<file path="src/rtl/shell_role_ctrl.sv">
// -----------------------------------------------------------------------------
// shell_role_ctrl
//   AXI4-Lite control slave that drives an array of CHANNEL role instances:
//   per-channel start pulse, timed soft reset, sticky done status with W1C,
//   interrupt enable and a level interrupt to the PS.
//
// Ports
//   aclk, aresetn        clock and asynchronous active-low reset
//   s_axil_aw*/w*/b*     AXI4-Lite write address / data / response channels
//   s_axil_ar*/r*        AXI4-Lite read address / data channels
//   role_start[c]        one-cycle start pulse to role c
//   role_rst_n[c]        active-low soft reset to role c
//   role_done[c]         done indication from role c (rising edge detected)
//   irq                  registered OR of (status & irq_en)
//
// Register map (word offset, addr[4:2] only)
//   0x00 ID      RO  SHELL_ID
//   0x04 START   WO  bit c pulses role_start[c], sets busy[c]
//   0x08 SRST    WO  bit c restarts the soft-reset countdown of channel c
//   0x0C STATUS  W1C sticky done bits
//   0x10 IRQ_EN  RW
//   0x14 BUSY    RO
//   0x18/0x1C    SLVERR
// -----------------------------------------------------------------------------
module shell_role_ctrl #(
    parameter int          CHANNEL    = 4,
    parameter int          ADDR_WIDTH = 8,
    parameter int          RST_CYCLES = 16,
    parameter logic [31:0] SHELL_ID   = 32'h5A31_0001
) (
    input  logic                  aclk,
    input  logic                  aresetn,

    input  logic [ADDR_WIDTH-1:0] s_axil_awaddr,
    input  logic                  s_axil_awvalid,
    output logic                  s_axil_awready,
    input  logic [31:0]           s_axil_wdata,
    input  logic [3:0]            s_axil_wstrb,
    input  logic                  s_axil_wvalid,
    output logic                  s_axil_wready,
    output logic [1:0]            s_axil_bresp,
    output logic                  s_axil_bvalid,
    input  logic                  s_axil_bready,

    input  logic [ADDR_WIDTH-1:0] s_axil_araddr,
    input  logic                  s_axil_arvalid,
    output logic                  s_axil_arready,
    output logic [31:0]           s_axil_rdata,
    output logic [1:0]            s_axil_rresp,
    output logic                  s_axil_rvalid,
    input  logic                  s_axil_rready,

    output logic [CHANNEL-1:0]    role_start,
    output logic [CHANNEL-1:0]    role_rst_n,
    input  logic [CHANNEL-1:0]    role_done,
    output logic                  irq
);

    typedef enum logic [2:0] {
        REG_ID     = 3'd0,
        REG_START  = 3'd1,
        REG_SRST   = 3'd2,
        REG_STATUS = 3'd3,
        REG_IRQ_EN = 3'd4,
        REG_BUSY   = 3'd5,
        REG_RSV6   = 3'd6,
        REG_RSV7   = 3'd7
    } reg_sel_t;

    localparam logic [1:0] RESP_OKAY   = 2'b00;
    localparam logic [1:0] RESP_SLVERR = 2'b10;
    localparam logic [7:0] RST_LOAD    = 8'(RST_CYCLES);

    // Ready outputs stay low while in reset and for the first edge after it.
    logic                 live;

    // Write channel capture
    logic                 aw_held;
    reg_sel_t             aw_sel;
    logic                 w_held;
    logic [31:0]          w_data;
    logic [3:0]           w_strb;
    logic                 bvalid_q;
    logic [1:0]           bresp_q;

    // Read channel
    logic                 rvalid_q;
    logic [1:0]           rresp_q;
    logic [31:0]          rdata_q;
    logic [31:0]          rd_word;
    logic                 rd_err;

    // Channel state
    logic [CHANNEL-1:0]   status;
    logic [CHANNEL-1:0]   irq_en;
    logic [CHANNEL-1:0]   busy;
    logic [CHANNEL-1:0]   done_q;
    logic [CHANNEL-1:0]   start_q;
    logic [CHANNEL-1:0]   rst_n_vec;
    logic [7:0]           rst_cnt [CHANNEL];

    // Write decode
    logic                 wr_fire;
    logic [CHANNEL-1:0]   lane_mask;
    logic [CHANNEL-1:0]   wr_bits;
    logic [CHANNEL-1:0]   wr_start;
    logic [CHANNEL-1:0]   wr_srst;
    logic [CHANNEL-1:0]   wr_clr;
    logic                 wr_irq_en;
    logic [1:0]           wr_resp;

    logic [CHANNEL-1:0]   done_rise;
    logic [CHANNEL-1:0]   start_ok;
    logic [CHANNEL-1:0]   status_n;
    logic [CHANNEL-1:0]   busy_n;
    logic [CHANNEL-1:0]   irq_en_n;

    logic                 unused_ok;

    assign s_axil_awready = live && !aw_held && !bvalid_q;
    assign s_axil_wready  = live && !w_held  && !bvalid_q;
    assign s_axil_bvalid  = bvalid_q;
    assign s_axil_bresp   = bresp_q;
    assign s_axil_arready = live && !rvalid_q;
    assign s_axil_rvalid  = rvalid_q;
    assign s_axil_rresp   = rresp_q;
    assign s_axil_rdata   = rdata_q;
    assign role_start     = start_q;
    assign role_rst_n     = rst_n_vec;

    assign unused_ok = ^{s_axil_awaddr, s_axil_araddr, w_data, w_strb};

    // -------------------------------------------------------------------------
    // Write decode: the register update fires once both halves are held.
    // -------------------------------------------------------------------------
    always_comb begin
        lane_mask = '0;
        for (int unsigned c = 0; c < CHANNEL; c++) begin
            lane_mask[c] = w_strb[c[4:3]];
        end
        wr_bits   = w_data[CHANNEL-1:0] & lane_mask;
        wr_fire   = aw_held && w_held && !bvalid_q;
        wr_start  = '0;
        wr_srst   = '0;
        wr_clr    = '0;
        wr_irq_en = 1'b0;
        wr_resp   = RESP_OKAY;
        case (aw_sel)
            REG_START:  wr_start  = wr_fire ? wr_bits : '0;
            REG_SRST:   wr_srst   = wr_fire ? wr_bits : '0;
            REG_STATUS: wr_clr    = wr_fire ? wr_bits : '0;
            REG_IRQ_EN: wr_irq_en = wr_fire;
            REG_RSV6,
            REG_RSV7:   wr_resp   = RESP_SLVERR;
            default:    ;
        endcase
    end

    // -------------------------------------------------------------------------
    // Channel next-state. A done edge beats a same-cycle W1C; a soft reset
    // clears status/busy regardless of any edge in the same cycle.
    // -------------------------------------------------------------------------
    always_comb begin
        for (int unsigned c = 0; c < CHANNEL; c++) begin
            rst_n_vec[c] = (rst_cnt[c] == 8'd0);
        end
        done_rise = role_done & ~done_q & rst_n_vec;
        start_ok  = wr_start & rst_n_vec;
        status_n  = ((status & ~wr_clr) | done_rise) & ~wr_srst;
        busy_n    = (busy & ~done_rise & ~wr_srst) | start_ok;
        irq_en_n  = wr_irq_en ? ((irq_en & ~lane_mask) | (w_data[CHANNEL-1:0] & lane_mask))
                              : irq_en;
    end

    // -------------------------------------------------------------------------
    // Read mux over the current register state
    // -------------------------------------------------------------------------
    always_comb begin
        rd_word = '0;
        rd_err  = 1'b0;
        case (reg_sel_t'(s_axil_araddr[4:2]))
            REG_ID:     rd_word = SHELL_ID;
            REG_STATUS: rd_word[CHANNEL-1:0] = status;
            REG_IRQ_EN: rd_word[CHANNEL-1:0] = irq_en;
            REG_BUSY:   rd_word[CHANNEL-1:0] = busy;
            REG_RSV6,
            REG_RSV7:   rd_err = 1'b1;
            default:    ;
        endcase
    end

    // -------------------------------------------------------------------------
    // AXI handshake state
    // -------------------------------------------------------------------------
    always_ff @(posedge aclk or negedge aresetn) begin
        if (!aresetn) begin
            live     <= 1'b0;
            aw_held  <= 1'b0;
            aw_sel   <= REG_ID;
            w_held   <= 1'b0;
            w_data   <= '0;
            w_strb   <= '0;
            bvalid_q <= 1'b0;
            bresp_q  <= RESP_OKAY;
            rvalid_q <= 1'b0;
            rresp_q  <= RESP_OKAY;
            rdata_q  <= '0;
        end else begin
            live <= 1'b1;

            if (s_axil_awvalid && s_axil_awready) begin
                aw_held <= 1'b1;
                aw_sel  <= reg_sel_t'(s_axil_awaddr[4:2]);
            end
            if (s_axil_wvalid && s_axil_wready) begin
                w_held <= 1'b1;
                w_data <= s_axil_wdata;
                w_strb <= s_axil_wstrb;
            end

            if (wr_fire) begin
                aw_held  <= 1'b0;
                w_held   <= 1'b0;
                bvalid_q <= 1'b1;
                bresp_q  <= wr_resp;
            end else if (bvalid_q && s_axil_bready) begin
                bvalid_q <= 1'b0;
            end

            if (s_axil_arvalid && s_axil_arready) begin
                rvalid_q <= 1'b1;
                rdata_q  <= rd_word;
                rresp_q  <= rd_err ? RESP_SLVERR : RESP_OKAY;
            end else if (rvalid_q && s_axil_rready) begin
                rvalid_q <= 1'b0;
            end
        end
    end

    // -------------------------------------------------------------------------
    // Channel registers and interrupt
    // -------------------------------------------------------------------------
    always_ff @(posedge aclk or negedge aresetn) begin
        if (!aresetn) begin
            status  <= '0;
            irq_en  <= '0;
            busy    <= '0;
            done_q  <= '0;
            start_q <= '0;
            irq     <= 1'b0;
        end else begin
            status  <= status_n;
            irq_en  <= irq_en_n;
            busy    <= busy_n;
            done_q  <= role_done;
            start_q <= start_ok;
            irq     <= |(status & irq_en);
        end
    end

    // Counters load on reset so every role gets a full countdown after
    // aresetn releases; an SRST write reloads even mid-countdown.
    always_ff @(posedge aclk or negedge aresetn) begin
        if (!aresetn) begin
            for (int unsigned c = 0; c < CHANNEL; c++) begin
                rst_cnt[c] <= RST_LOAD;
            end
        end else begin
            for (int unsigned c = 0; c < CHANNEL; c++) begin
                if (wr_srst[c]) begin
                    rst_cnt[c] <= RST_LOAD;
                end else if (rst_cnt[c] != 8'd0) begin
                    rst_cnt[c] <= rst_cnt[c] - 8'd1;
                end
            end
        end
    end

endmodule

</file>
<file path="config.mk">
export PLATFORM = ihp-sg13g2
export DESIGN_NAME = shell_role_ctrl
export DESIGN_NICKNAME = d
export VERILOG_FILES = /design/src/rtl/shell_role_ctrl.sv
export SDC_FILE = /design/constraint.sdc
export NUM_CORES = 1
export LEC_CHECK = 0
export BUFFER_PORTS_ARGS = -buffer_cell sg13g2_buf_2
export CORE_MARGIN = 20
export CORE_UTILIZATION = 35
export DETAILED_ROUTE_END_ITERATION = 12
export PLACE_DENSITY = 0.66
export SYNTH_ARGS = -nofsm -noshare
export SYNTH_HDL_FRONTEND = slang
export SYNTH_SLANG_ARGS = --single-unit
</file>
<file path="constraint.sdc">
create_clock -name aclk -period 1.6 [get_ports aclk]
set_input_delay 0 -clock aclk [delete_from_list [all_inputs] [get_ports aclk]]
set_output_delay 0 -clock aclk [all_outputs]
set_load 0.005 [all_outputs]
</file>
Word level (Yosys, flattened, before mapping):

Index checks and enable logic that the tools add are counted.
W data, S select, Z words.

* register bits: 102
* logic and storage cells: 116
* output and inout port bits: 50
* bits of input ports: 63

* add/subtract/negate cells: 4
* equality and inequality tests: 11
* bitwise operators: 18
* mux-type cells: 26
* reductions and logical operators: 36

Operator list (count)
* $mux W8: 8
* $and A4 B4 Y4: 10
* $logic_not A8 Y1: 4
* $reduce_bool A8 Y1: 4
* $sub A8 B1 Y8 const B: 4
* $mux W27: 1
* $eq A3 B3 Y1 const B: 7
* $not A4 Y4: 5
* $mux W4: 4
* $pmux W4 S4: 1
* $reduce_bool A2 Y1: 8
* $logic_and A1 B1 Y1: 12
* $or A4 B4 Y4: 3
* $mux W1: 10
* $eq A3 B2 Y1 const B: 3
* $logic_not A1 Y1: 4
* $mux W2: 2
* $reduce_or A2 Y1: 2
* $reduce_or A4 Y1: 1
* $eq A3 B1 Y1 const B: 1
* $logic_not A3 Y1: 1

Depth between registers and ports, before layout:

Gate-level depths: netlist (run 1).

* word-level depth: 8
* depth in mapped cells: 6
* depth with buffers taken out: 5

Worst setup path after synthesis (run 1):

OpenSTA, ideal clock, no wires.

* kind: register to register
* start point: register rst_cnt[8] (netlist bit)
* end point: register busy[2]
* data arrival time: 0.868 ns
* buffers on the path: 1
* required time: 1.482 ns
* setup time: 0.118 ns
* cell stages (with the launch flop): 6
* clock period less this slack: 0.986 ns
* path slack: 0.614 ns
* cell sequence: dfrbpq_1 nor4_2 and3_1 buf_8 and3_1 nand2b_1

* elaborated cells on any way between the ends: 7
* those cells by class: bitwise (6); reduce/logical (1)

RTL lines
* start, declared: line 100 `logic [7:0] rst_cnt [CHANNEL];`
* start signal, assigned by index: line 273 `rst_cnt[c] <= rst_cnt[c] - 8'd1;`
* $logic_not A8 Y1: line 165 `rst_n_vec[c] = (rst_cnt[c] == 8'd0);`
* net role_rst_n[2]: line 54 `output logic [CHANNEL-1:0] role_rst_n,`
* $and A4 B4 Y4: line 168 `start_ok = wr_start & rst_n_vec;`
* net start_ok[2]: line 113 `logic [CHANNEL-1:0] start_ok;`
* $or A4 B4 Y4: line 170 `busy_n = (busy & ~done_rise & ~wr_srst) | start_ok;`
* net busy_n[2]: line 115 `logic [CHANNEL-1:0] busy_n;`
* end signal, assigned: line 254 `busy <= busy_n;`
* end, declared: line 96 `logic [CHANNEL-1:0] busy;`

The timed path passes the listed nets, and every way through them passes these cells.
A chain may end at the register's enable or synchronous reset.

Worst setup path after layout (run 1):

* start point: register live
* end point: register rdata_q[28] (netlist: s_axil_rdata[28])

* cells in the longest elaborated chain, start to end: 2

RTL lines
* start, declared: line 75 `logic live;`
* start signal, assigned: line 197 `live <= 1'b0;`
* start signal, assigned: line 209 `live <= 1'b1;`
* $logic_and A1 B1 Y1: line 124 `assign s_axil_arready = live && !rvalid_q;`
* $logic_and A1 B1 Y1: line 230 `if (s_axil_arvalid && s_axil_arready) begin`
* end signal, assigned: line 232 `rdata_q <= rd_word;`
* end, declared: line 89 `logic [31:0] rdata_q;`

Every way passes these cells.

==> flow_metrics.py, run 1 <==
metrics = {
    "outcome": {
        "status": "complete, but fails checks",
        "violations": "max-fanout violations",
    },
    "sta": {
        "final.setup.tns_ns": 0,
        "worst_hold_slack_ns": 0.0409,
        "post-route-period-util_pct": 78.8,
        "skew_ns": 0.00365,
        "fmax_ghz": 0.794,
        "slew_violations": 0,
        "relSlewSlack_pct": 77.7,
        "min_period_ns": 1.26,
        "tightestPinTransition_ns": 0.560,
        "fanout_violations": 1,
        "rsz0062_at_grt": "false",
        "setup_violations": 0,
        "hold_violations": 0,
    },
    "floorplanning": {
        "die_w_um": 174,
        "fp.dieH_um": 174,
        "tapCellCount": 0,
        "ioPinCount": 113,
        "rows": 34,
        "core_um2": 17100,
        "start_util_pct": 36.6,
        "die_area_um2": 30300,
    },
    "min_path": {
        "hp-class": "in -> async",
    },
    "pwr": {
        "ir_drop_mv": 10.0,
        "p_int_mw": 4.50,
        "p_comb_share_pct": 21.3,
        "netSwitchingFraction_pct": 23.0,
        "clkPwrFrac_pct": 21.4,
        "p_leak_nw": 641,
        "powerDensity_nw_per_um2": 764,
        "p_sw_mw": 1.34,
        "seq_power_share_pct": 57.4,
    },
    "drt": {
        "wl_per_cell_um": 23.7,
        "vias_per_cell": 5.70,
        "ant_nets": 0,
        "drtIter0Drc": 129,
        "drc": 0,
        "num_vias": 2683,
        "routed_wl_mm": 11.2,
        "first_pass_iters": 4,
    },
    "global_route": {
        "grt_pass1_wl_mm": 17.9,
        "antenna_found_initial": 0,
        "grt_pass1_vias": 2819,
        "grt_max_degree": 17,
        "grt_usage_pct": 5.22,
        "grt_overflow": 0,
    },
    "synth": {
        "synth_comb_area_leader": "simple AND/OR/NAND/NOR gates",
        "synth_compound_gate_area_share_pct": 9.24,
        "synth_common_cells": "73 x dfrbpq_1, 41 x nand2_1, 34 x o21ai_1",
        "synth.largest_area_cell": "dfrbpq_1",
        "ys_seq_elements": 73,
        "seq_area_frac_synth_pct": 57.0,
        "synth_top_area_share_pct": 57.0,
        "synthMuxAreaShare_pct": 4.33,
        "yosys.area_share.simple_pct": 23.1,
        "yosysUniqueCellTypes": 29,
        "synthTopCellsByArea": "dfrbpq_1 57%, o21ai_1 4.9%, nand2_1 4.7%",
        "ys_warn_count": 1,
        "yosysMostFrequentCell": "dfrbpq_1",
        "netlist_area_um2": 6280,
        "synthFlopType": "dfrbpq_1",
        "synth.avg_cell_area_um2": 17.4,
        "synthCells": 361,
        "synth_xor_area_share_pct": 0,
    },
    "clock_tree": {
        "cts.sinks": 73,
        "cts_buffers": 17,
        "cts_resized": 0,
        "path_clk_slew_ns": 0.03,
        "cts_tree": "done",
        "clockBufferDepth": 2,
        "insertion_delay_ns": 0.33,
        "h-tree-depth": 4,
        "cts-root-buf": "buf_4",
    },
    "critical_path": {
        "crit_fanout": 7,
        "cp_data_required_time_ns": 1.81,
        "critPathKind": "reg -> reg",
        "cp.arrival_ns": 1.47,
        "cp-end-kind": "flip-flop",
        "rr_worst_depth": 5,
        "cp-start-kind": "flip-flop",
    },
    "final_layout": {
        "fin_util_pct": 44.6,
        "n_fill_cell": 1014,
        "syn_to_final_growth_pct": 21.7,
        "drive_above_1_share_pct": 15.7,
        "stdcell_area_um2": 7640,
        "final_net_count": 529,
        "num_antenna_cells": 0,
    },
    "placed_design": {
        "port_buffers": 48,
        "gp_congestion": 0.549,
        "place_area_um2": 6760,
        "hpwl_mm": 8.70,
    },
    "flow_run": {
        "cap_violations": 0,
    },
}
==> power groups by stage <==
| stage | logic [mW] | registers, mW | clock network [mW] |
|---|---|---|---|
| floorplan | 0.853 | 3.31 | 0 |
| global placement | 1.11 | 3.36 | 0 |
| detailed placement | 1.15 | 3.38 | 0 |
| CTS | 1.25 | 3.35 | 1.28 |
| global route | 1.40 | 3.40 | 1.35 |
| finish | 1.24 | 3.35 | 1.25 |
==> sequential cells by signal (all words and copies together), names as in the netlist <==
| register | count |
|---|---|
| irq_en | 4 |
| w_held | 1 |
| aw_sel | 3 |
| s_axil_rvalid | 1 |
| irq | 1 |
| s_axil_rresp | 1 |
| live | 1 |
| w_data | 4 |
| busy | 4 |
| rst_cnt | 32 |
| s_axil_bvalid | 1 |
| w_strb | 1 |
| s_axil_rdata | 5 |
| s_axil_bresp | 1 |
| status | 4 |
| aw_held | 1 |
| done_q | 4 |
| role_start | 4 |
==> critical path: stages (launching register included) <==
cell and delay, ns:
dfrbpq_1 0.21, nor2b_1 0.14, nand2_1 0.17, nor4_1 0.14, dlygate4sd3_1 0.41, a21o_1 0.07
==> path summary, 6_finish.rpt <==
kind | from | end | slack [ns]
min | aresetn | role_start[1] | 0.04
max reg2reg | live | s_axil_rdata[28] | 0.34
max in group asynchronous | aresetn | rst_cnt[10] | 1.23
min reg2reg | s_axil_bresp[1] | s_axil_bresp[1] | 0.29
min in group aclk | s_axil_araddr[2] | s_axil_rdata[1] | 0.07
max | live | s_axil_rdata[28] | 0.34
==> what timing repair did <==
item / CTS / global route
setup buffers: 0 / 0
hold endpoints to repair: 27 / 0
hold buffers: 28 / 0
==> cell families (layout without fill, tap and decap cells) <==
group,after synthesis,count (layout)
AO/OA/AOI/OAI,61,61
AND/OR/NAND/NOR,157,157
buffers and inverters,53,141
flip-flops,73,73
multiplexers,15,15
other,2,24
==> metal layers <==
metal   vias up  track usage [%]  routed length, µm
Metal3       32             8.34               4990
Metal2     1187             13.0               6040
Metal5        -                0                 27
Metal4        4           0.0892                121
Metal1     1460                -                  -
==> per-stage QoR <==
step	worst slack [ns]	cells	total power, mW
after global routing	0.209	471	6.15
after floorplan	0.614	383	4.16
after CTS	0.301	471	5.88
final	0.340	471	5.84
after detailed placement	0.318	419	4.53
after global placement	0.372	419	4.47
==> cell usage in the layout (no fill, tap or decap), drive strengths merged <==
master	netlist	final
a21o	4	4
a21oi	16	16
a22oi	7	7
and2	1	1
and3	6	6
buf	35	88
dfrbpq	73	73
dlygate4sd3	0	28
inv	18	25
mux2	15	15
nand2	41	41
nand2b	12	12
nand3	6	6
nand3b	4	4
nand4	7	7
nor2	30	30
nor2b	15	15
nor3	14	14
nor4	10	10
o21ai	34	34
or2	9	9
or3	1	1
or4	1	1
tiehi	1	1
tielo	1	23
==> area by class of cell <==
type,count,area (µm²),area share [%]
Clock buffer,17,392,5.13
Clock inverter,7,38.1,0.498
Inverter,18,99.8,1.31
Multi-Input combinational cell,233,2300,30.1
Sequential cell,73,3580,46.8
Tie cell,24,174,2.28
Timing Repair Buffer,99,1060,13.9
No activity file was read; power rests on OpenSTA's default activity.
==> run 2, diff against run 1 <==
Settings changed: PLACE_DENSITY 0.66 to 0.68.
Clock period 1.6 ns to 1.05 ns, I/O delays scaled along.
==> run 2 against run 1 <==
Compared with the run above: highest routed layer is now Metal4; maximum frequency is 27% higher; sequential power up 52%; clock-buffer cell count unchanged; setup slack lost 0.28 ns; clock skew is 0.0023 ns higher; largest cell class unchanged; global-route usage rose by 0.065 points; the flow still finishes with violations (max-fanout violations); clock power increased by 53%.
==> flow_metrics.py, run 2 (same netlist as run 1, synthesis figures left out) <==
metrics = {
    "sta": {
        "min_period_ns": 0.990,
        "tightestPinTransition_ns": 0.260,
        "fin_ws_ns": 0.0599,
        "relSlewSlack_pct": 89.6,
        "post-route-period-util_pct": 94.3,
        "worst_hold_slack_ns": 0.0109,
        "skew_ns": 0.00593,
        "fanout_violations": 1,
        "rsz0062_at_grt": "true",
        "fmax_ghz": 1.01,
        "slew_violations": 0,
        "setup_violations": 0,
        "hold_violations": 0,
    },
    "global_route": {
        "grt_overflow": 0,
        "grt_pass1_vias": 2905,
        "grt_pass1_wl_mm": 18.3,
        "grt_max_degree": 17,
        "grt_usage_pct": 5.29,
        "antenna_found_initial": 0,
    },
    "placed_design": {
        "place_ws_ns": 0.00663,
        "hpwl_mm": 8.72,
        "place_area_um2": 7010,
        "gp_congestion": 0.562,
        "place_inst": 441,
        "port_buffers": 48,
    },
    "critical_path": {
        "cp-start-kind": "flip-flop",
        "cp-end-kind": "flip-flop",
        "critPathKind": "reg -> reg",
        "cp_data_required_time_ns": 1.27,
        "crit_fanout": 5,
        "cp.arrival_ns": 1.21,
    },
    "clock_tree": {
        "cts_tree": "done",
        "insertion_delay_ns": 0.33,
        "cts_buffers": 17,
        "cts-root-buf": "buf_4",
        "h-tree-depth": 4,
        "clockBufferDepth": 2,
        "cts.sinks": 73,
        "path_clk_slew_ns": 0.03,
    },
    "floorplanning": {
        "ioPinCount": 113,
        "die_w_um": 174,
        "rows": 34,
        "tapCellCount": 0,
        "start_util_pct": 36.6,
        "die_area_um2": 30300,
        "core_um2": 17100,
        "fp.dieH_um": 174,
    },
    "drt": {
        "drc": 0,
        "ant_nets": 0,
        "drtIter0Drc": 127,
        "vias_per_cell": 5.43,
        "first_pass_iters": 6,
        "wl_per_cell_um": 22.6,
        "routed_wl_mm": 11.4,
        "num_vias": 2749,
    },
    "pwr": {
        "powerDensity_nw_per_um2": 1140,
        "ir_drop_mv": 13.9,
        "finalPower_mw": 9.12,
        "p_leak_nw": 625,
    },
    "final_layout": {
        "stdcell_area_um2": 7980,
        "largest_reg_flops": 32,
        "stdcell_count": 506,
        "mostFrequentLayoutCells": "68 x dfrbpq_1, 59 x buf_2, 47 x buf_1",
        "regMostFlops": "rst_cnt",
        "final_common_cell": "dfrbpq_1",
        "num_antenna_cells": 0,
        "syn_to_final_growth_pct": 27.0,
        "drive_above_1_share_pct": 20.9,
        "n_fill_cell": 1003,
        "final_net_count": 564,
    },
    "min_path": {
        "hp-class": "in -> reg",
    },
    "outcome": {
        "status": "complete, but fails checks",
        "violations": "max-fanout violations",
    },
    "flow_run": {
        "cap_violations": 0,
    },
}
## run 2: final timing paths
check | cells past startpoint | startpoint | to | slack (ns)
setup / recovery | 6 | s_axil_bvalid | busy[0] | 0.06
hold / removal | 6 | s_axil_wvalid | w_strb[0] | 0.01
setup reg to reg | 6 | s_axil_bvalid | busy[0] | 0.06
hold reg to reg | 1 | rst_cnt[24] | rst_cnt[24] | 0.28
max in group asynchronous | 5 | aresetn | rst_cnt[1] | 0.27
min in group asynchronous | 2 | aresetn | role_start[3] | 0.31
## run 2: final cells by class
type,instances,area (µm²),share of cell area [%]
flip-flops and latches,73,3590,44.9
clock buffers,17,392,4.91
multi-input cells,233,2330,29.2
inverters,18,99.8,1.25
repair buffers,134,1360,17.0
clock inverters,7,38.1,0.478
tie cells,24,174,2.18
## run 2: timing repair
action	CTS	global route
resized for setup	2	18
setup buffers	1	19
setup endpoints to repair	5	47
hold endpoints to repair	27	0
gates cloned	0	0
pin swaps	3	13
hold buffers	21	0
## run 2: per-layer routing
metal	share of wire, %	track usage (%)	wire (µm)
Metal3	45	8.82	5190
Metal4	0.89	0	102
Metal2	54	12.8	6150
Metal5	0	0	0
## run 2: worst max-delay path: stages, from the launching register on
cell	delay, ns
dfrbpq_1	0.18
nand3b_1	0.12
buf_4	0.11
or2_2	0.17
nor3_2	0.14
buf_1	0.10
o21ai_1	0.06
## run 2: metrics by stage
step / setup TNS [ns] / util (%)
floorplan: 0 / -
global placement: 0 / 40.8
detailed placement: 0 / 40.8
CTS: 0 / 45.4
global route: -0.215 / 46.5
finish: 0 / 46.5
## run 2: power by group
part           switching [mW]  internal, mW
sequential              0.348          4.75
combinational            1.03          1.08
clock                   0.739          1.17
